This design was run with a modified .lib file in place of the original IHP SG13G2 PDK's. Gate delays, capacitances and power were changed (see the excerpt below), so these are not the results of the original IHP SG13G2. The PDK's .lef, .gds and wire RC files are unchanged.

File: src/rtl/wb_byte_master_pkg.sv
// Shared opcodes, response codes and FSM encoding for the byte-stream Wishbone master.
package wb_byte_master_pkg;

    localparam logic [7:0] CMD_WRITE = 8'h01;
    localparam logic [7:0] CMD_READ  = 8'h02;
    localparam logic [7:0] RSP_ACK   = 8'h06;
    localparam logic [7:0] RSP_NAK   = 8'h15;

    typedef enum logic [2:0] {
        ST_IDLE  = 3'd0,
        ST_ADDR  = 3'd1,
        ST_WDATA = 3'd2,
        ST_BUS   = 3'd3,
        ST_RESP  = 3'd4
    } state_t;

    function automatic logic is_cmd(input logic [7:0] b);
        return (b == CMD_WRITE) || (b == CMD_READ);
    endfunction

endpackage

File: src/rtl/wb_byte_master_txq.sv
// Response byte queue: up to 4 bytes sent MSB first, one tx_wr strobe per byte,
// with the transmitter's busy flag ignored while it is still catching up on a strobe.
module wb_byte_master_txq
    import wb_byte_master_pkg::*;
(
    input  logic        clk,
    input  logic        reset_n,
    input  logic        i_load,
    input  logic [31:0] i_load_data,
    input  logic [2:0]  i_load_cnt,
    input  logic        i_tx_busy,
    output logic [7:0]  o_tx_data,
    output logic        o_tx_wr,
    output logic        o_idle
);

    logic [31:0] r_shift;
    logic [2:0]  r_cnt;
    logic [1:0]  r_hold;
    logic [7:0]  r_tx_data;
    logic        r_tx_wr;
    logic        w_send;

    // r_hold covers the strobe cycle and the one after it, before busy is trusted
    assign w_send = (r_cnt != 3'd0) && (r_hold == 2'd0) && !i_tx_busy;

    // Byte shifter, remaining count and strobe generation
    always_ff @(posedge clk or negedge reset_n) begin
        if (!reset_n) begin
            r_shift   <= 32'h0000_0000;
            r_cnt     <= 3'd0;
            r_hold    <= 2'd0;
            r_tx_data <= 8'h00;
            r_tx_wr   <= 1'b0;
        end else if (i_load) begin
            r_shift <= i_load_data;
            r_cnt   <= i_load_cnt;
            r_hold  <= 2'd0;
            r_tx_wr <= 1'b0;
        end else if (w_send) begin
            r_tx_data <= r_shift[31:24];
            r_shift   <= {r_shift[23:0], 8'h00};
            r_cnt     <= r_cnt - 3'd1;
            r_hold    <= 2'd2;
            r_tx_wr   <= 1'b1;
        end else begin
            r_tx_wr <= 1'b0;
            if (r_hold != 2'd0) begin
                r_hold <= r_hold - 2'd1;
            end
        end
    end

    assign o_tx_data = r_tx_data;
    assign o_tx_wr   = r_tx_wr;
    assign o_idle    = (r_cnt == 3'd0);

endmodule

File: src/rtl/wb_byte_master.sv
// Byte-stream driven Wishbone classic master: parses WRITE/READ commands,
// runs one single-word bus cycle with timeout, and answers through the tx queue.
module wb_byte_master
    import wb_byte_master_pkg::*;
#(
    parameter int unsigned timeout_cycles = 1023
) (
    input  logic        clk,
    input  logic        reset_n,
    input  logic [7:0]  rx_data,
    input  logic        rx_valid,
    output logic [7:0]  tx_data,
    output logic        tx_wr,
    input  logic        tx_busy,
    output logic [31:0] wb_adr_o,
    output logic [31:0] wb_dat_o,
    input  logic [31:0] wb_dat_i,
    output logic [3:0]  wb_sel_o,
    output logic        wb_we_o,
    output logic        wb_cyc_o,
    output logic        wb_stb_o,
    input  logic        wb_ack_i,
    input  logic        wb_err_i,
    output logic        busy,
    output logic        overrun
);

    localparam logic [15:0] TMO_LAST = 16'(timeout_cycles - 1);

    state_t      r_state, w_state_next;
    logic        r_is_write;
    logic [1:0]  r_byte;
    logic [31:0] r_adr, r_dat;
    logic        r_cyc, r_we;
    logic [3:0]  r_sel;
    logic [15:0] r_tmo;
    logic        r_busy, r_ovr;
    logic        w_last_byte, w_open, w_term, w_load, w_txq_idle;
    logic [31:0] w_load_data;
    logic [2:0]  w_load_cnt;

    assign w_last_byte = rx_valid && (r_byte == 2'd3);

    // Next-state decode, bus termination and response selection
    always_comb begin
        w_state_next = r_state;
        w_open       = 1'b0;
        w_term       = 1'b0;
        w_load       = 1'b0;
        w_load_data  = 32'h0000_0000;
        w_load_cnt   = 3'd0;
        case (r_state)
            ST_IDLE: begin
                if (rx_valid && is_cmd(rx_data)) begin
                    w_state_next = ST_ADDR;
                end else if (rx_valid) begin
                    w_state_next = ST_RESP;
                    w_load       = 1'b1;
                    w_load_data  = {RSP_NAK, 24'h00_0000};
                    w_load_cnt   = 3'd1;
                end else begin
                    w_state_next = ST_IDLE;
                end
            end
            ST_ADDR: begin
                if (w_last_byte && r_is_write) begin
                    w_state_next = ST_WDATA;
                end else if (w_last_byte) begin
                    w_state_next = ST_BUS;
                    w_open       = 1'b1;
                end else begin
                    w_state_next = ST_ADDR;
                end
            end
            ST_WDATA: begin
                if (w_last_byte) begin
                    w_state_next = ST_BUS;
                    w_open       = 1'b1;
                end else begin
                    w_state_next = ST_WDATA;
                end
            end
            ST_BUS: begin
                // err outranks ack, and a timeout is reported the same way as err
                if (r_cyc && (wb_err_i || (r_tmo == TMO_LAST))) begin
                    w_state_next = ST_RESP;
                    w_term       = 1'b1;
                    w_load       = 1'b1;
                    w_load_data  = {RSP_NAK, 24'h00_0000};
                    w_load_cnt   = 3'd1;
                end else if (r_cyc && wb_ack_i) begin
                    w_state_next = ST_RESP;
                    w_term       = 1'b1;
                    w_load       = 1'b1;
                    if (r_is_write) begin
                        w_load_data = {RSP_ACK, 24'h00_0000};
                        w_load_cnt  = 3'd1;
                    end else begin
                        w_load_data = wb_dat_i;
                        w_load_cnt  = 3'd4;
                    end
                end else begin
                    w_state_next = ST_BUS;
                end
            end
            ST_RESP: begin
                if (w_txq_idle) begin
                    w_state_next = ST_IDLE;
                end else begin
                    w_state_next = ST_RESP;
                end
            end
            default: begin
                w_state_next = ST_IDLE;
            end
        endcase
    end

    // FSM state register
    always_ff @(posedge clk or negedge reset_n) begin
        if (!reset_n) begin
            r_state <= ST_IDLE;
        end else begin
            r_state <= w_state_next;
        end
    end

    // Command shifters, bus signals, timeout counter and status flags
    always_ff @(posedge clk or negedge reset_n) begin
        if (!reset_n) begin
            r_is_write <= 1'b0;
            r_byte     <= 2'd0;
            r_adr      <= 32'h0000_0000;
            r_dat      <= 32'h0000_0000;
            r_cyc      <= 1'b0;
            r_we       <= 1'b0;
            r_sel      <= 4'h0;
            r_tmo      <= 16'h0000;
            r_busy     <= 1'b0;
            r_ovr      <= 1'b0;
        end else begin
            r_busy <= (w_state_next != ST_IDLE);
            r_ovr  <= rx_valid && ((r_state == ST_BUS) || (r_state == ST_RESP));
            case (r_state)
                ST_IDLE: begin
                    if (rx_valid && is_cmd(rx_data)) begin
                        r_is_write <= (rx_data == CMD_WRITE);
                        r_byte     <= 2'd0;
                    end
                end
                ST_ADDR: begin
                    if (rx_valid) begin
                        r_adr  <= {r_adr[23:0], rx_data};
                        r_byte <= r_byte + 2'd1;
                    end
                end
                ST_WDATA: begin
                    if (rx_valid) begin
                        r_dat  <= {r_dat[23:0], rx_data};
                        r_byte <= r_byte + 2'd1;
                    end
                end
                ST_BUS: begin
                    if (w_term) begin
                        r_cyc <= 1'b0;
                        r_we  <= 1'b0;
                        r_sel <= 4'h0;
                    end else begin
                        r_tmo <= r_tmo + 16'd1;
                    end
                end
                default: begin
                end
            endcase
            if (w_open) begin
                r_cyc <= 1'b1;
                r_we  <= r_is_write;
                r_sel <= 4'hF;
                r_tmo <= 16'h0000;
            end
        end
    end

    wb_byte_master_txq u_txq (
        .clk         (clk),
        .reset_n     (reset_n),
        .i_load      (w_load),
        .i_load_data (w_load_data),
        .i_load_cnt  (w_load_cnt),
        .i_tx_busy   (tx_busy),
        .o_tx_data   (tx_data),
        .o_tx_wr     (tx_wr),
        .o_idle      (w_txq_idle)
    );

    assign wb_adr_o = r_adr & 32'hFFFF_FFFC;
    assign wb_dat_o = r_dat;
    assign wb_sel_o = r_sel;
    assign wb_we_o  = r_we;
    assign wb_cyc_o = r_cyc;
    assign wb_stb_o = r_cyc;
    assign busy     = r_busy;
    assign overrun  = r_ovr;

endmodule

File: config.mk
export PLATFORM = ihp-sg13g2
export DESIGN_NAME = wb_byte_master
export DESIGN_NICKNAME = d
export VERILOG_FILES = /design/src/rtl/wb_byte_master_pkg.sv /design/src/rtl/wb_byte_master_txq.sv /design/src/rtl/wb_byte_master.sv
export SDC_FILE = /design/constraint.sdc
export NUM_CORES = 1
export LEC_CHECK = 0
export ABC_CLOCK_PERIOD_IN_PS = 5100
export BUFFER_PORTS_ARGS = -buffer_cell sg13g2_buf_2
export CAP_MARGIN = 30
export CORE_MARGIN = 20
export CORE_UTILIZATION = 46
export CTS_CLUSTER_SIZE = 6
export DETAILED_ROUTE_END_ITERATION = 8
export GPL_ROUTABILITY_DRIVEN = 0
export LIB_FILES = /design/modified/sg13g2_stdcell_typ_1p20V_25C.lib
export PLACE_DENSITY = 0.7
export REMOVE_ABC_BUFFERS = 1
export SKIP_CTS_REPAIR_TIMING = 1
export SYNTH_ARGS = -nofsm -noshare
export SYNTH_HDL_FRONTEND = slang
export SYNTH_SLANG_ARGS = --single-unit
File: constraint.sdc
create_clock -name clk -period 5.1 [get_ports clk]
set_clock_uncertainty 0.1 [all_clocks]
set_input_delay 0.51 -clock clk [delete_from_list [all_inputs] [get_ports clk]]
set_output_delay 0.51 -clock clk [all_outputs]
set_load 0.02 [all_outputs]
File: ihp-sg13g2_excerpts/config.mk
# From ihp-sg13g2/config.mk (excerpt)
# The design's config.mk overrides what is set with ?=.
export DONT_USE_CELLS += \
sg13g2_lgcp_1 \
sg13g2_sighold \
sg13g2_slgcp_1 \
sg13g2_dfrbp_2
export IO_PLACER_V ?= Metal2
export IO_PLACER_H ?= Metal3
export CORE_MARGIN ?= 17.5
export PLACE_DENSITY ?= 0.65
export MIN_ROUTING_LAYER    ?= Metal2
export MAX_ROUTING_LAYER    ?= Metal5
File: ihp-sg13g2_excerpts/tech.lef
# From ihp-sg13g2/lef/sg13g2_tech.lef (excerpt)
LAYER Metal2
  TYPE ROUTING ;
  DIRECTION VERTICAL ;
  PITCH 0.48 ;
  WIDTH 0.20 ;
END Metal2
LAYER Metal3
  TYPE ROUTING ;
  DIRECTION HORIZONTAL ;
  PITCH 0.42 ;
  WIDTH 0.20 ;
END Metal3
LAYER Metal4
  TYPE ROUTING ;
  DIRECTION VERTICAL ;
  PITCH 0.48 ;
  WIDTH 0.20 ;
END Metal4
LAYER Metal5
  TYPE ROUTING ;
  DIRECTION HORIZONTAL ;
  PITCH 0.42 ;
  WIDTH 0.20 ;
END Metal5
# From ihp-sg13g2/lef/sg13g2_stdcell.lef (excerpt)
SITE CoreSite
  CLASS CORE ;
  SIZE 0.48 BY 3.78 ;
END CoreSite
File: ihp-sg13g2_excerpts/setRC.tcl
# From ihp-sg13g2/setRC.tcl (excerpt)
# kohm/um and pF/um, for estimates until the routed wires are extracted.
set_layer_rc -layer Metal2 -resistance 2.53519E-03 -capacitance 1.69121E-04
set_layer_rc -layer Metal3 -resistance 1.54329E-03 -capacitance 1.82832E-04
set_layer_rc -layer Metal4 -resistance 6.31424E-04 -capacitance 1.66454E-04
set_layer_rc -layer Metal5 -resistance 6.84051E-04 -capacitance 8.57431E-05
set_wire_rc -signal -resistance 2.07259E-03 -capacitance 1.73072E-04
set_wire_rc -clock -resistance 2.48603E-03 -capacitance 1.44812E-04
File: ihp-sg13g2_excerpts/modified/cells.lib
/* modified .lib (not the original values) */
/* Excerpt of the modified library that the flow read. Cells: for some kinds of gate, the type with
   the most total area after synthesis (run 1). It also covers part of the worst setup path after
   layout (run 1). Some of that path's arcs have their delay table, with only the index points near
   the path's slews and loads. The other tables are samples, cut to their first index points.
   Everything else is left out. */
/* /design/modified/sg13g2_stdcell_typ_1p20V_25C.lib (modified) */
library (sg13g2_stdcell_typ_1p20V_25C) {
  delay_model : table_lookup;
  capacitive_load_unit (1,pf);
  leakage_power_unit : "1pW";
  time_unit : "1ns";
  voltage_unit : "1V";
  nom_voltage : 1.2;
  power_lut_template (POWER_7x7ds1) {
    variable_1 : input_transition_time;
    variable_2 : total_output_net_capacitance;
  }
  lu_table_template (TIMING_DELAY_7x7ds1) {
    variable_1 : input_net_transition;
    variable_2 : total_output_net_capacitance;
  }
  power_lut_template (passive_POWER_7x1ds1) {
    variable_1 : input_transition_time;
  }
  cell (sg13g2_a21oi_1) {
    area : 9.072;
    pin (Y) {
      direction : "output";
      function : "!((A1*A2)+B1)";
      timing () {
        related_pin : "A1";
        timing_sense : negative_unate;
        timing_type : combinational;
        cell_rise (TIMING_DELAY_7x7ds1) {
          index_1 ("0.0966, 0.174, 0.3294");
          index_2 ("0.001, 0.0234, 0.039");
          values ( \
            "0.0602977, 0.175264, 0.250344", \
            "0.0719914, 0.197915, 0.27395", \
            "0.08652, 0.237861, 0.318884" \
          );
        }
      }
    }
    pin (A1) {
      direction : "input";
      capacitance : 0.00397837;
      rise_capacitance : 0.00394141;
      fall_capacitance : 0.00401533;
    }
    pin (A2) {
      direction : "input";
      capacitance : 0.00402533;
      rise_capacitance : 0.00408648;
      fall_capacitance : 0.00396417;
    }
    pin (B1) {
      direction : "input";
      capacitance : 0.00379934;
      rise_capacitance : 0.00389242;
      fall_capacitance : 0.00370628;
    }
  }
  cell (sg13g2_a22oi_1) {
    area : 10.8486;
    cell_leakage_power : 205.52;
    pin (Y) {
      direction : "output";
      function : "!((A1*A2)+(B1*B2))";
    }
    pin (A1) {
      direction : "input";
      capacitance : 0.00409677;
      rise_capacitance : 0.00406635;
      fall_capacitance : 0.00412718;
    }
    pin (A2) {
      direction : "input";
      capacitance : 0.00408631;
      rise_capacitance : 0.00415412;
      fall_capacitance : 0.00401852;
    }
    pin (B1) {
      direction : "input";
      capacitance : 0.00400999;
      rise_capacitance : 0.00419107;
      fall_capacitance : 0.00382892;
    }
    pin (B2) {
      direction : "input";
      capacitance : 0.00398031;
      rise_capacitance : 0.004064;
      fall_capacitance : 0.00389664;
    }
  }
  cell (sg13g2_and2_1) {
    area : 9.072;
    cell_leakage_power : 159.628;
    pin (X) {
      direction : "output";
      function : "(A*B)";
      timing () {
        related_pin : "A";
        timing_sense : positive_unate;
        timing_type : combinational;
        cell_rise (TIMING_DELAY_7x7ds1) {
          index_1 ("0.0186, 0.0966, 0.174");
          index_2 ("0.001, 0.0234, 0.039");
          values ( \
            "0.0994462, 0.202623, 0.268178", \
            "0.147731, 0.252368, 0.317808", \
            "0.179416, 0.285293, 0.351072" \
          );
        }
      }
    }
    pin (A) {
      direction : "input";
      capacitance : 0.00373756;
      rise_capacitance : 0.00374022;
      fall_capacitance : 0.00373489;
    }
    pin (B) {
      direction : "input";
      capacitance : 0.0037281;
      rise_capacitance : 0.00380656;
      fall_capacitance : 0.00364963;
    }
  }
  cell (sg13g2_buf_1) {
    area : 7.2576;
    cell_leakage_power : 133.484;
    pin (X) {
      direction : "output";
      function : "A";
      timing () {
        related_pin : "A";
        timing_sense : positive_unate;
        timing_type : combinational;
        cell_rise (TIMING_DELAY_7x7ds1) {
          index_1 ("0.0966, 0.174, 0.3294, 0.6408, 1.263");
          index_2 ("0.0234, 0.039");
          values ( \
            "0.120875, 0.156229", \
            "0.138331, 0.173618", \
            "0.16419, 0.199411", \
            "0.201696, 0.236615", \
            "0.255289, 0.290144" \
          );
        }
      }
      internal_power () {
        related_pin : "A";
        rise_power (POWER_7x7ds1) {
          index_1 ("0.0186, 0.0966");
          index_2 ("0.001, 0.0234");
          values ( \
            "0.00691445, 0.00741055", \
            "0.00658609, 0.00699272" \
          );
        }
      }
    }
    pin (A) {
      direction : "input";
      capacitance : 0.00248973;
      rise_capacitance : 0.002522;
      fall_capacitance : 0.00245746;
    }
  }
  cell (sg13g2_dfrbpq_1) {
    area : 48.9888;
    cell_leakage_power : 367.572;
    pin (Q) {
      direction : "output";
      function : "IQ";
      timing () {
        related_pin : "CLK";
        timing_sense : non_unate;
        timing_type : rising_edge;
        cell_rise (TIMING_DELAY_7x7ds1) {
          index_1 ("0.0186, 0.0966");
          index_2 ("0.0234, 0.039");
          values ( \
            "0.319041, 0.381416", \
            "0.373971, 0.436513" \
          );
        }
      }
    }
    pin (CLK) {
      direction : "input";
      capacitance : 0.00276968;
      rise_capacitance : 0.00296935;
      fall_capacitance : 0.00253673;
      internal_power () {
        rise_power (passive_POWER_7x1ds1) {
          index_1 ("0.0186, 0.0966, 0.174");
          values ( \
            "0.0112677, 0.0108737, 0.0109006" \
          );
        }
      }
    }
    pin (D) {
      direction : "input";
      capacitance : 0.00141962;
      rise_capacitance : 0.00140953;
      fall_capacitance : 0.00142972;
    }
    pin (RESET_B) {
      direction : "input";
      capacitance : 0.00508666;
      rise_capacitance : 0.00509659;
      fall_capacitance : 0.00507838;
    }
    ff (IQ,IQN) {
      clear : "RESET_B'";
      clocked_on : "CLK";
      next_state : "D";
    }
  }
  cell (sg13g2_inv_1) {
    area : 5.4432;
    cell_leakage_power : 95.1348;
    pin (Y) {
      direction : "output";
      function : "!(A)";
      timing () {
        related_pin : "A";
        timing_sense : negative_unate;
        timing_type : combinational;
        cell_rise (TIMING_DELAY_7x7ds1) {
          index_1 ("0.0186, 0.0966, 0.174");
          index_2 ("0.001, 0.0234");
          values ( \
            "0.0275567, 0.113762", \
            "0.0533768, 0.170688", \
            "0.0662755, 0.21578" \
          );
        }
      }
    }
    pin (A) {
      direction : "input";
      capacitance : 0.00329757;
      rise_capacitance : 0.00335708;
      fall_capacitance : 0.00323807;
    }
  }
  cell (sg13g2_mux2_1) {
    area : 18.144;
    cell_leakage_power : 371.972;
    pin (X) {
      direction : "output";
      function : "(!S*A0)+(S*A1)";
      timing () {
        related_pin : "A0";
        timing_sense : positive_unate;
        timing_type : combinational;
        cell_rise (TIMING_DELAY_7x7ds1) {
          index_1 ("0.0186, 0.0966, 0.174");
          index_2 ("0.001, 0.0234");
          values ( \
            "0.0979808, 0.185564", \
            "0.142025, 0.230021", \
            "0.171996, 0.2611" \
          );
        }
      }
      internal_power () {
        related_pin : "S";
        rise_power (POWER_7x7ds1) {
          index_1 ("0.0186, 0.0966");
          index_2 ("0.001, 0.0234");
          values ( \
            "0.0084414, 0.00879535", \
            "0.00835645, 0.00869246" \
          );
        }
      }
    }
    pin (A0) {
      direction : "input";
      capacitance : 0.00283616;
      rise_capacitance : 0.00287947;
      fall_capacitance : 0.00279284;
    }
    pin (A1) {
      direction : "input";
      capacitance : 0.0029423;
      rise_capacitance : 0.00298544;
      fall_capacitance : 0.00289917;
    }
    pin (S) {
      direction : "input";
      capacitance : 0.00515132;
      rise_capacitance : 0.00519852;
      fall_capacitance : 0.00510411;
    }
  }
  cell (sg13g2_nand2_1) {
    area : 7.2576;
    cell_leakage_power : 96.6823;
    pin (Y) {
      direction : "output";
      function : "!(A*B)";
    }
    pin (A) {
      direction : "input";
      capacitance : 0.00415574;
      rise_capacitance : 0.0042158;
      fall_capacitance : 0.00409568;
    }
    pin (B) {
      direction : "input";
      capacitance : 0.00428849;
      rise_capacitance : 0.00445828;
      fall_capacitance : 0.00411869;
    }
  }
  cell (sg13g2_nand3_1) {
    area : 9.072;
    pin (Y) {
      direction : "output";
      function : "!(A*B*C)";
      timing () {
        related_pin : "C";
        timing_sense : negative_unate;
        timing_type : combinational;
        cell_fall (TIMING_DELAY_7x7ds1) {
          index_1 ("0.0966, 0.174");
          index_2 ("0.001, 0.0234, 0.039, 0.0648");
          values ( \
            "0.0870375, 0.234951, 0.333051, 0.494685", \
            "0.104883, 0.262692, 0.362084, 0.524078" \
          );
        }
      }
    }
    pin (A) {
      direction : "input";
      capacitance : 0.00414687;
      rise_capacitance : 0.00419867;
      fall_capacitance : 0.00409507;
    }
    pin (B) {
      direction : "input";
      capacitance : 0.00433367;
      rise_capacitance : 0.00448547;
      fall_capacitance : 0.00418186;
    }
    pin (C) {
      direction : "input";
      capacitance : 0.00429;
      rise_capacitance : 0.00446436;
      fall_capacitance : 0.00411565;
    }
  }
  cell (sg13g2_nor2_1) {
    area : 7.2576;
    cell_leakage_power : 130.19;
    pin (Y) {
      direction : "output";
      function : "!(A+B)";
    }
    pin (A) {
      direction : "input";
      capacitance : 0.00294946;
      rise_capacitance : 0.00292181;
      fall_capacitance : 0.0029771;
    }
    pin (B) {
      direction : "input";
      capacitance : 0.00283149;
      rise_capacitance : 0.00290299;
      fall_capacitance : 0.00275998;
    }
  }
  cell (sg13g2_nor4_1) {
    area : 10.8864;
    pin (Y) {
      direction : "output";
      function : "!(A+B+C+D)";
      timing () {
        related_pin : "A";
        timing_sense : negative_unate;
        timing_type : combinational;
        cell_rise (TIMING_DELAY_7x7ds1) {
          index_1 ("0.174, 0.3294");
          index_2 ("0.001, 0.0234");
          values ( \
            "0.194355, 0.526418", \
            "0.222655, 0.568454" \
          );
        }
      }
    }
    pin (A) {
      direction : "input";
      capacitance : 0.00289715;
      rise_capacitance : 0.00286383;
      fall_capacitance : 0.00293046;
    }
    pin (B) {
      direction : "input";
      capacitance : 0.00291291;
      rise_capacitance : 0.00290405;
      fall_capacitance : 0.00292176;
    }
    pin (C) {
      direction : "input";
      capacitance : 0.00288316;
      rise_capacitance : 0.00289658;
      fall_capacitance : 0.00286973;
    }
    pin (D) {
      direction : "input";
      capacitance : 0.00274761;
      rise_capacitance : 0.00283673;
      fall_capacitance : 0.00265851;
    }
  }
  cell (sg13g2_o21ai_1) {
    area : 9.072;
    cell_leakage_power : 122.841;
    pin (Y) {
      direction : "output";
      function : "!((A1+A2)*B1)";
      timing () {
        related_pin : "A1";
        timing_sense : negative_unate;
        timing_type : combinational;
        cell_fall (TIMING_DELAY_7x7ds1) {
          index_1 ("0.0186, 0.0966");
          index_2 ("0.001, 0.0234, 0.039");
          values ( \
            "0.0625626, 0.190868, 0.27823", \
            "0.0988365, 0.238349, 0.326342" \
          );
        }
      }
    }
    pin (A1) {
      direction : "input";
      capacitance : 0.00357384;
      rise_capacitance : 0.00367203;
      fall_capacitance : 0.00347566;
    }
    pin (A2) {
      direction : "input";
      capacitance : 0.00354104;
      rise_capacitance : 0.00373919;
      fall_capacitance : 0.00334288;
    }
    pin (B1) {
      direction : "input";
      capacitance : 0.00340221;
      rise_capacitance : 0.0034976;
      fall_capacitance : 0.00330682;
    }
  }
  cell (sg13g2_or3_1) {
    area : 12.7008;
    cell_leakage_power : 112.169;
    pin (X) {
      direction : "output";
      function : "(A+B+C)";
      timing () {
        related_pin : "A";
        timing_sense : positive_unate;
        timing_type : combinational;
        cell_rise (TIMING_DELAY_7x7ds1) {
          index_1 ("0.0186, 0.0966");
          index_2 ("0.001, 0.0234");
          values ( \
            "0.0897334, 0.183754", \
            "0.146564, 0.241133" \
          );
        }
      }
    }
    pin (A) {
      direction : "input";
      capacitance : 0.00256829;
      rise_capacitance : 0.00257876;
      fall_capacitance : 0.00255782;
    }
    pin (B) {
      direction : "input";
      capacitance : 0.00250235;
      rise_capacitance : 0.00253874;
      fall_capacitance : 0.00246597;
    }
    pin (C) {
      direction : "input";
      capacitance : 0.00237905;
      rise_capacitance : 0.0024744;
      fall_capacitance : 0.00228371;
    }
  }
  cell (sg13g2_tielo) {
    area : 7.2576;
    cell_leakage_power : 69.4176;
    pin (L_LO) {
      direction : "output";
      function : "0";
    }
  }
  cell (sg13g2_xnor2_1) {
    area : 14.5152;
    cell_leakage_power : 138.285;
    pin (Y) {
      direction : "output";
      function : "!(A^B)";
      timing () {
        related_pin : "A";
        timing_sense : non_unate;
        timing_type : combinational;
        cell_rise (TIMING_DELAY_7x7ds1) {
          index_1 ("0.0186, 0.0966, 0.174");
          index_2 ("0.001, 0.0234");
          values ( \
            "0.0505884, 0.173366", \
            "0.0762022, 0.203282", \
            "0.0921139, 0.229121" \
          );
        }
      }
    }
    pin (A) {
      direction : "input";
      capacitance : 0.00567801;
      rise_capacitance : 0.00571153;
      fall_capacitance : 0.00564449;
    }
    pin (B) {
      direction : "input";
      capacitance : 0.00513919;
      rise_capacitance : 0.00516071;
      fall_capacitance : 0.00511768;
    }
  }
}
The following results are with the modified .lib, not the original.
Cells and area after synthesis (run 1), for the excerpt's cell types --
Instances and area:
- dfrbpq_1 | number 136, area 6662.5 µm²
- mux2_1 | number 75, area 1360.8 µm²
- buf_1 | number 59, area 428.2 µm²
- o21ai_1 | number 47, area 426.4 µm²
- nand2_1 | number 36, area 261.3 µm²
- a22oi_1 | number 21, area 227.8 µm²
- inv_1 | number 31, area 168.7 µm²
- or3_1 | number 13, area 165.1 µm²
- a21oi_1 | number 18, area 163.3 µm²
- and2_1 | number 13, area 117.9 µm²
- nand3_1 | number 10, area 90.7 µm²
- nor2_1 | number 11, area 79.8 µm²
- xnor2_1 | number 4, area 58.1 µm²
- nor4_1 | number 2, area 21.8 µm²
- tielo | number 1, area 7.3 µm²
- types not in the excerpt (18) | number 72, area 812.9 µm²
- total | number 549, area 11052.5 µm²

Slew, load and delay along the final worst setup path (run 1) --
Loads are pin plus wire capacitance. Wire resistance can move a delay away from a plain table lookup.
Launch: path type flip-flop to flip-flop, launch clock arrival 0.2964 ns
Arcs:
- dfrbpq_1 | timing arc CLK -> Q, transitions rise -> rise, input wire delay 0.0000 ns, input slew 0.0190 ns, output load 0.0236 pF, arc delay 0.3198 ns
- nand3_1 | timing arc C -> Y, transitions rise -> fall, input wire delay 0.0001 ns, input slew 0.1462 ns, output load 0.0280 pF, arc delay 0.2818 ns
- nor4_1 | timing arc A -> Y, transitions fall -> rise, input wire delay 0.0003 ns, input slew 0.2611 ns, output load 0.0046 pF, arc delay 0.2648 ns
- a21oi_1 | timing arc A1 -> Y, transitions rise -> fall, input wire delay 0.0000 ns, input slew 0.1856 ns, output load 0.0120 pF, arc delay 0.1260 ns
- o21ai_1 | timing arc A2 -> Y, transitions fall -> rise, input wire delay 0.0000 ns, input slew 0.0945 ns, output load 0.0398 pF, arc delay 0.4910 ns
- buf_1 | timing arc A -> X, transitions rise -> rise, input wire delay 0.0004 ns, input slew 0.5552 ns, output load 0.0370 pF, arc delay 0.2218 ns
- buf_1 | timing arc A -> X, transitions rise -> rise, input wire delay 0.0005 ns, input slew 0.1285 ns, output load 0.0253 pF, arc delay 0.1322 ns
- o21ai_1 | timing arc A1 -> Y, transitions rise -> fall, input wire delay 0.0002 ns, input slew 0.0888 ns, output load 0.0089 pF, arc delay 0.1438 ns
- a21oi_1 | timing arc A1 -> Y, transitions fall -> rise, input wire delay 0.0001 ns, input slew 0.0997 ns, output load 0.0054 pF, arc delay 0.0833 ns
End of the path: data arrival time 2.3627 ns, required time 5.1131 ns, path slack 2.7504 ns

The following results are with the modified .lib, not the original.
==> results of run 1 <==
==> through the flow <==
stage	cells	util [%]	power, mW	hold WS, ps
global route	718	58.4	3.79	267
finish	718	58.4	3.67	288
global placement	661	51.6	2.12	279
detailed placement	661	51.6	2.13	285
floorplan	485	-	1.98	270
CTS	718	58.4	3.69	266
==> power by group <==
group	switching [mW]	internal (mW)
logic	0.203	0.153
clock network	0.396	1.16
registers	0.0629	1.70
total	0.662	3.01
==> synthesized netlist by cell type, types with 6 or more instances <==
master	instances	share of area, %
inv_1	31	1.5
mux2_1	75	12
dfrbpq_1	136	60
a21oi_1	18	1.5
a22oi_1	21	2.1
buf_1	59	3.9
nand2b_1	12	0.98
nor2b_1	7	0.57
nor2_1	11	0.72
o21ai_1	47	3.9
a21o_1	13	1.5
nand2_1	36	2.4
and2_1	13	1.1
nand4_1	6	0.59
or3_1	13	1.5
nand3_1	10	0.82
==> tightest hold or removal path, cell delays in order <==
cell,delay [ps]
buf_2,50
nand2_1,40
a22oi_1,40
==> how the worst min path moves through the flow <==
| stage | to | slack (ps) | cells after the start |
|---|---|---|---|
| finish | u_txq.r_shift[30] | 290 | 3 |
| global route | u_txq.r_shift[22] | 270 | 3 |
| CTS | u_txq.r_shift[30] | 270 | 3 |
| detailed placement | u_txq.r_shift[1] | 290 | 1 |
| global placement | u_txq.r_shift[7] | 280 | 1 |
| floorplan | u_txq.r_shift[0] | 270 | 1 |
==> state kept, by name, summed over array words and instances (netlist names) <==
| register | cells |
|---|---|
| r_byte | 2 |
| r_is_write | 1 |
| busy | 1 |
| u_txq.o_tx_wr | 1 |
| wb_dat_o | 32 |
| r_tmo | 16 |
| u_txq.r_hold | 2 |
| u_txq.r_cnt | 3 |
| r_adr | 32 |
| u_txq.o_tx_data | 8 |
| u_txq.r_shift | 32 |
| overrun | 1 |
| r_state | 3 |
| wb_we_o | 1 |
| wb_sel_o | 1 |
==> final cells by class <==
type,count,area (um2),share of cell area [%]
Tie cell,2,14.5,0.106
Clock buffer,57,1580,11.6
Multi-Input combinational cell,316,3720,27.2
Timing Repair Buffer,176,1500,11.0
Sequential cell,136,6660,48.8
Inverter,31,169,1.24
==> cell families (layout without fill, tap and decap cells) <==
family | Yosys count | after routing | share of synthesized area [%]
DFF | 136 | 136 | 60.3
other | 1 | 2 | 0.0657
and+or+nand+nor | 132 | 132 | 11.1
buffers and inverters | 96 | 264 | 6.02
muxes | 75 | 75 | 12.3
xor gates and xnor gates | 5 | 5 | 0.657
AOI/OAI and AO/OA | 104 | 104 | 9.55
==> metal layers <==
layer	share of wire, %	wire length (um)	vias to the layer above	GRT usage [%]
Metal1	-	-	2306	-
Metal2	51	10600	2023	17.6
Metal4	1.3	263	0	0.0580
Metal3	48	9850	52	12.3
Metal5	0	0	-	0
==> metrics.txt, run 1 <==
status complete, but fails checks; failing checks max-fanout violations; clock root buffer master buf_8; 1st-iter DRT viols 211; max-fanout violation count 1; Worst Setup EP r_tmo[9]; leakage dissipation 832 nW; Via density 6.10; Bufs on Longest Clock Path 3; Setup crit end kind flip-flop; Worst-Margin Slew 555 ps; crit path cell chain nand3_1 -> nor4_1 -> a21oi_1 -> o21ai_1 -> buf_1 -> buf_1 -> o21ai_1 -> a21oi_1; fin crit share 46.1%; synthesized area 11,100 um2; most common cell after layout, fill and taps aside dfrbpq_1; setup TNS 0 ps; post-route cell area 13,600 um2; antenna-violating nets left 0; fraction of layout cells with a size suffix above 1 26.3%; WP data required 5110 ps; peak supply drop 2.75 mV; CTS clock-pin slew for the worst setup and hold paths 20 ps; DP Area 12,100 um2; vias in the first global route 4,754; # clock sinks 136; yosys warns 1; most frequent cells in the layout dfrbpq_1 (136), buf_2 (133), mux2_1 (75); pin count of the biggest net entering global routing 17; cells after synthesis 549; IO Port Bufs 125; worst r2r path cells 8; Top delay family on crit path compound AO/OA/AOI/OAI gates; slowest cell delay on critical path 490 ps; Die Area 38,000 um2; Worst R2R Start r_tmo[5]; worst r2r dst r_tmo[9]; max cap viols 0; Yosys cell types 33; crit path launch r_tmo[5]; Inserted Clock Buffers 49; chip width 195 um; critical path class reg -> reg; Pins Over Slew Limit 0; drc violations 0; worst min path class in -> reg; Critical Path Source Type flip-flop; initial antenna violation count 0; final worst setup slack 2750 ps; P per Cell Area 269 nW/um2; Clk Latency, worst-skew pair 300 ps; Max Freq 0.426 GHz; ant diodes 0; Routed WL per cell 28.8 um; Final min period 2350 ps; pre-CTS setup slack 2630 ps; Final Setup Violations 0; Layout fillers 1,176; Final Hold Fails 0; Synth Flop Type dfrbpq_1; min-delay src wb_dat_i[30]; CTS tree done; worst reg-to-reg setup slack 2750 ps; Cell Rows 40; CP Max Fanout 8; final wirelength 20.7 mm; I/O pin count 128; Avg Synthesized Cell Area 20.1 um2; Taps Inserted 0; die span in y 195 um; Pre-Repair DR Iteration Count 4; max_slew headroom 77.9%; GR Overflow Total 0; via count 4,381; H-tree depth 5; initial core utilization 47.3%; Critical Path AT 2360 ps; first-pass GRT wire length 32.3 mm; Global Route Usage Sum 7.35%; area grow syn2layout 23.4%; Critical-path top delay cell o21ai_1; core area 23,400 um2; RSZ-0062 raised after global routing false; Buf+Inv Stages, Crit Path 2; Seq cells post-synth 136; Seq/Total Area, Yosys 60.3%; # nets final 758; CP Depth 8; hpwl dp 15.6 mm
Power figures use the tool's default switching activity.
==> run 2, diff against run 1 <==
--- a/config.mk
+++ b/config.mk
@@ -5,7 +5,7 @@
 export SDC_FILE = /design/constraint.sdc
 export NUM_CORES = 1
 export LEC_CHECK = 0
-export ABC_CLOCK_PERIOD_IN_PS = 5100
+export ABC_CLOCK_PERIOD_IN_PS = 2150
 export BUFFER_PORTS_ARGS = -buffer_cell sg13g2_buf_2
 export CAP_MARGIN = 30
 export CORE_MARGIN = 20
@@ -14,7 +14,7 @@
 export DETAILED_ROUTE_END_ITERATION = 8
 export GPL_ROUTABILITY_DRIVEN = 0
 export LIB_FILES = /design/modified/sg13g2_stdcell_typ_1p20V_25C.lib
-export PLACE_DENSITY = 0.7
+export PLACE_DENSITY = 0.73
 export REMOVE_ABC_BUFFERS = 1
 export SKIP_CTS_REPAIR_TIMING = 1
 export SYNTH_ARGS = -nofsm -noshare
==> constraint.sdc (replaced) <==
create_clock -name clk -period 2.15 [get_ports clk]
set_clock_uncertainty 0.1 [all_clocks]
set_input_delay 0.215 -clock clk [delete_from_list [all_inputs] [get_ports clk]]
set_output_delay 0.215 -clock clk [all_outputs]
set_load 0.02 [all_outputs]
The following results are with the modified .lib, not the original.
==> run 2 against run 1 <==
  * The flow still finishes with violations (max-fanout violations)
  * Cell count grew 3.8%
  * Critical path depth shrank 1
  * Sequential share of layout area decreased by 1.2 points
  * Critical path type unchanged
==> metrics.txt, run 2 (synthesis results as in run 1) <==
GR Overflow Total 0 (unchanged); I/O pin count 128 (unchanged); Inserted Clock Buffers 49 (unchanged); # nets final 785 (was 758); most frequent cells in the layout buf_2 (137), dfrbpq_1 (136), mux2_1 (75) (was dfrbpq_1 (136), buf_2 (133), mux2_1 (75)); first-pass GRT wire length 33.3 mm (was 32.3 mm); CTS tree done (unchanged); Cell Rows 40 (unchanged); Top delay family on crit path simple AND/OR/NAND/NOR gates (was compound AO/OA/AOI/OAI gates); max_slew headroom 86.8% (was 77.9%); die span in y 195 um (unchanged); Routed WL per cell 28.6 um (was 28.8 um); drc violations 0 (unchanged); max-fanout violation count 1 (unchanged); initial antenna violation count 0 (unchanged); min-delay src wb_dat_i[12] (was wb_dat_i[30]); fraction of layout cells with a size suffix above 1 25.9% (was 26.3%); DP Area 12,200 um2 (was 12,100 um2); DR WL Metal4 286 um (was 263 um); RSZ-0062 raised after global routing false (unchanged); # clock sinks 136 (unchanged); Pins Over Slew Limit 0 (unchanged); ant diodes 0 (unchanged); failing checks max-fanout violations (unchanged); fin crit share 91.1% (was 46.1%); Buf+Inv Stages, Crit Path 1 (was 2); Final Hold Fails 0 (unchanged); 1st-iter DRT viols 249 (was 211); Taps Inserted 0 (unchanged); Die Area 38,000 um2 (unchanged); Worst R2R Start r_tmo[5] (unchanged); core area 23,400 um2 (unchanged); Global Route Usage Sum 7.47% (was 7.35%); leakage dissipation 819 nW (was 832 nW); antenna-violating nets left 0 (unchanged); Metal3 WL post-DR 9.92 mm (was 9.85 mm); WP data required 2170 ps (was 5110 ps); H-tree depth 5 (unchanged); worst min path class in -> reg (unchanged); via count 4,423 (was 4,381); Setup crit end kind flip-flop (unchanged); peak supply drop 17.0 mV (was 2.75 mV); final core occ 59.9% (was 58.4%); vias in the first global route 4,823 (was 4,754); uppermost layer routed Metal5 (was Metal4); crit path cell chain nand3_1 -> nor2_2 -> a21o_1 -> a21oi_2 -> nand2b_1 -> buf_2 -> mux2_1 (was nand3_1 -> nor4_1 -> a21oi_1 -> o21ai_1 -> buf_1 -> buf_1 -> o21ai_1 -> a21oi_1); Worst-Margin Slew 332 ps (was 555 ps); CP Max Fanout 7 (was 8); area grow syn2layout 26.6% (was 23.4%); max cap viols 0 (unchanged); Pre-Repair DR Iteration Count 4 (unchanged); post-route cell area 14,000 um2 (was 13,600 um2); Bufs on Longest Clock Path 3 (unchanged); status complete, but fails checks (unchanged); hpwl dp 16.0 mm (was 15.6 mm); IO Port Bufs 125 (unchanged); P per Cell Area 626 nW/um2 (was 269 nW/um2); Max Freq 0.511 GHz (was 0.426 GHz); clock root buffer master buf_8 (unchanged); final wirelength 21.3 mm (was 20.7 mm); Critical Path Source Type flip-flop (unchanged); wl on Metal2 11.1 mm (was 10.6 mm); pin count of the biggest net entering global routing 17 (unchanged); CTS clock-pin slew for the worst setup and hold paths 20 ps (about the same); chip width 195 um (unchanged); slowest cell delay on critical path 320 ps (was 490 ps); Final min period 1960 ps (was 2350 ps); crit path launch r_tmo[5] (unchanged); initial core utilization 47.3% (unchanged); Via density 5.94 (was 6.10); Critical Path AT 1980 ps (was 2360 ps); Clk Latency, worst-skew pair 300 ps (about the same); Critical-path top delay cell dfrbpq_1 (was o21ai_1); Final Setup Violations 0 (unchanged); most common cell after layout, fill and taps aside buf_2 (was dfrbpq_1); critical path class reg -> reg (unchanged)
-- run 2: changes by cell type in the layout (fill, tap and decap cells not counted), sizes merged --
cell	before	now
buf	233	244
dlygate4sd3	0	16
-- run 2: layout make-up --
type / count / area (um2)
Sequential cell: 136 / 6660
Inverter: 31 / 169
Timing Repair Buffer: 203 / 1850
Clock buffer: 57 / 1580
Multi-Input combinational cell: 316 / 3720
Fill cell: 1139 / 9380
Tie cell: 2 / 14.5
-- run 2: power breakdown --
part	switching [mW]	total, mW	internal (mW)
clock	0.948	3.70	2.75
sequential	0.145	4.18	4.04
combinational	0.496	0.881	0.385
-- run 2: worst paths after layout --
check,end,slack (ps),cells past startpoint
worst min register to register,u_txq.r_shift[1],300,1
worst max-delay path,u_txq.o_tx_data[3],190,7
max in group asynchronous,u_txq.o_tx_data[6],1270,4
worst min-delay path,u_txq.r_shift[12],10,3
min in group asynchronous,u_txq.r_shift[18],60,1
worst max register to register,u_txq.o_tx_data[3],190,7
-- run 2: through the flow --
step | power, mW | worst slack [ps] | TNS, ps | hold slack [ps] | std cells
final | 8.76 | 192 | 0 | 12.9 | 745
after global routing | 9.05 | 18.4 | 0 | 13.4 | 745
after CTS | 8.78 | 177 | 0 | -22.0 | 729
after detailed placement | 5.06 | 108 | 0 | 289 | 672
after global placement | 5.02 | 182 | 0 | 279 | 672
after floorplan | 4.69 | -298 | -6360 | 219 | 485
-- run 2: tightest hold or removal path: stages --
cell	delay, ps
buf_2	50
nand2_1	40
a22oi_1	40
-- run 2: metal layers --
layer	up-vias	GRT usage (%)
Metal2	2010	17.7
Metal3	51	12.7
Metal4	2	0.0696
Metal1	2360	-
Metal5	-	0
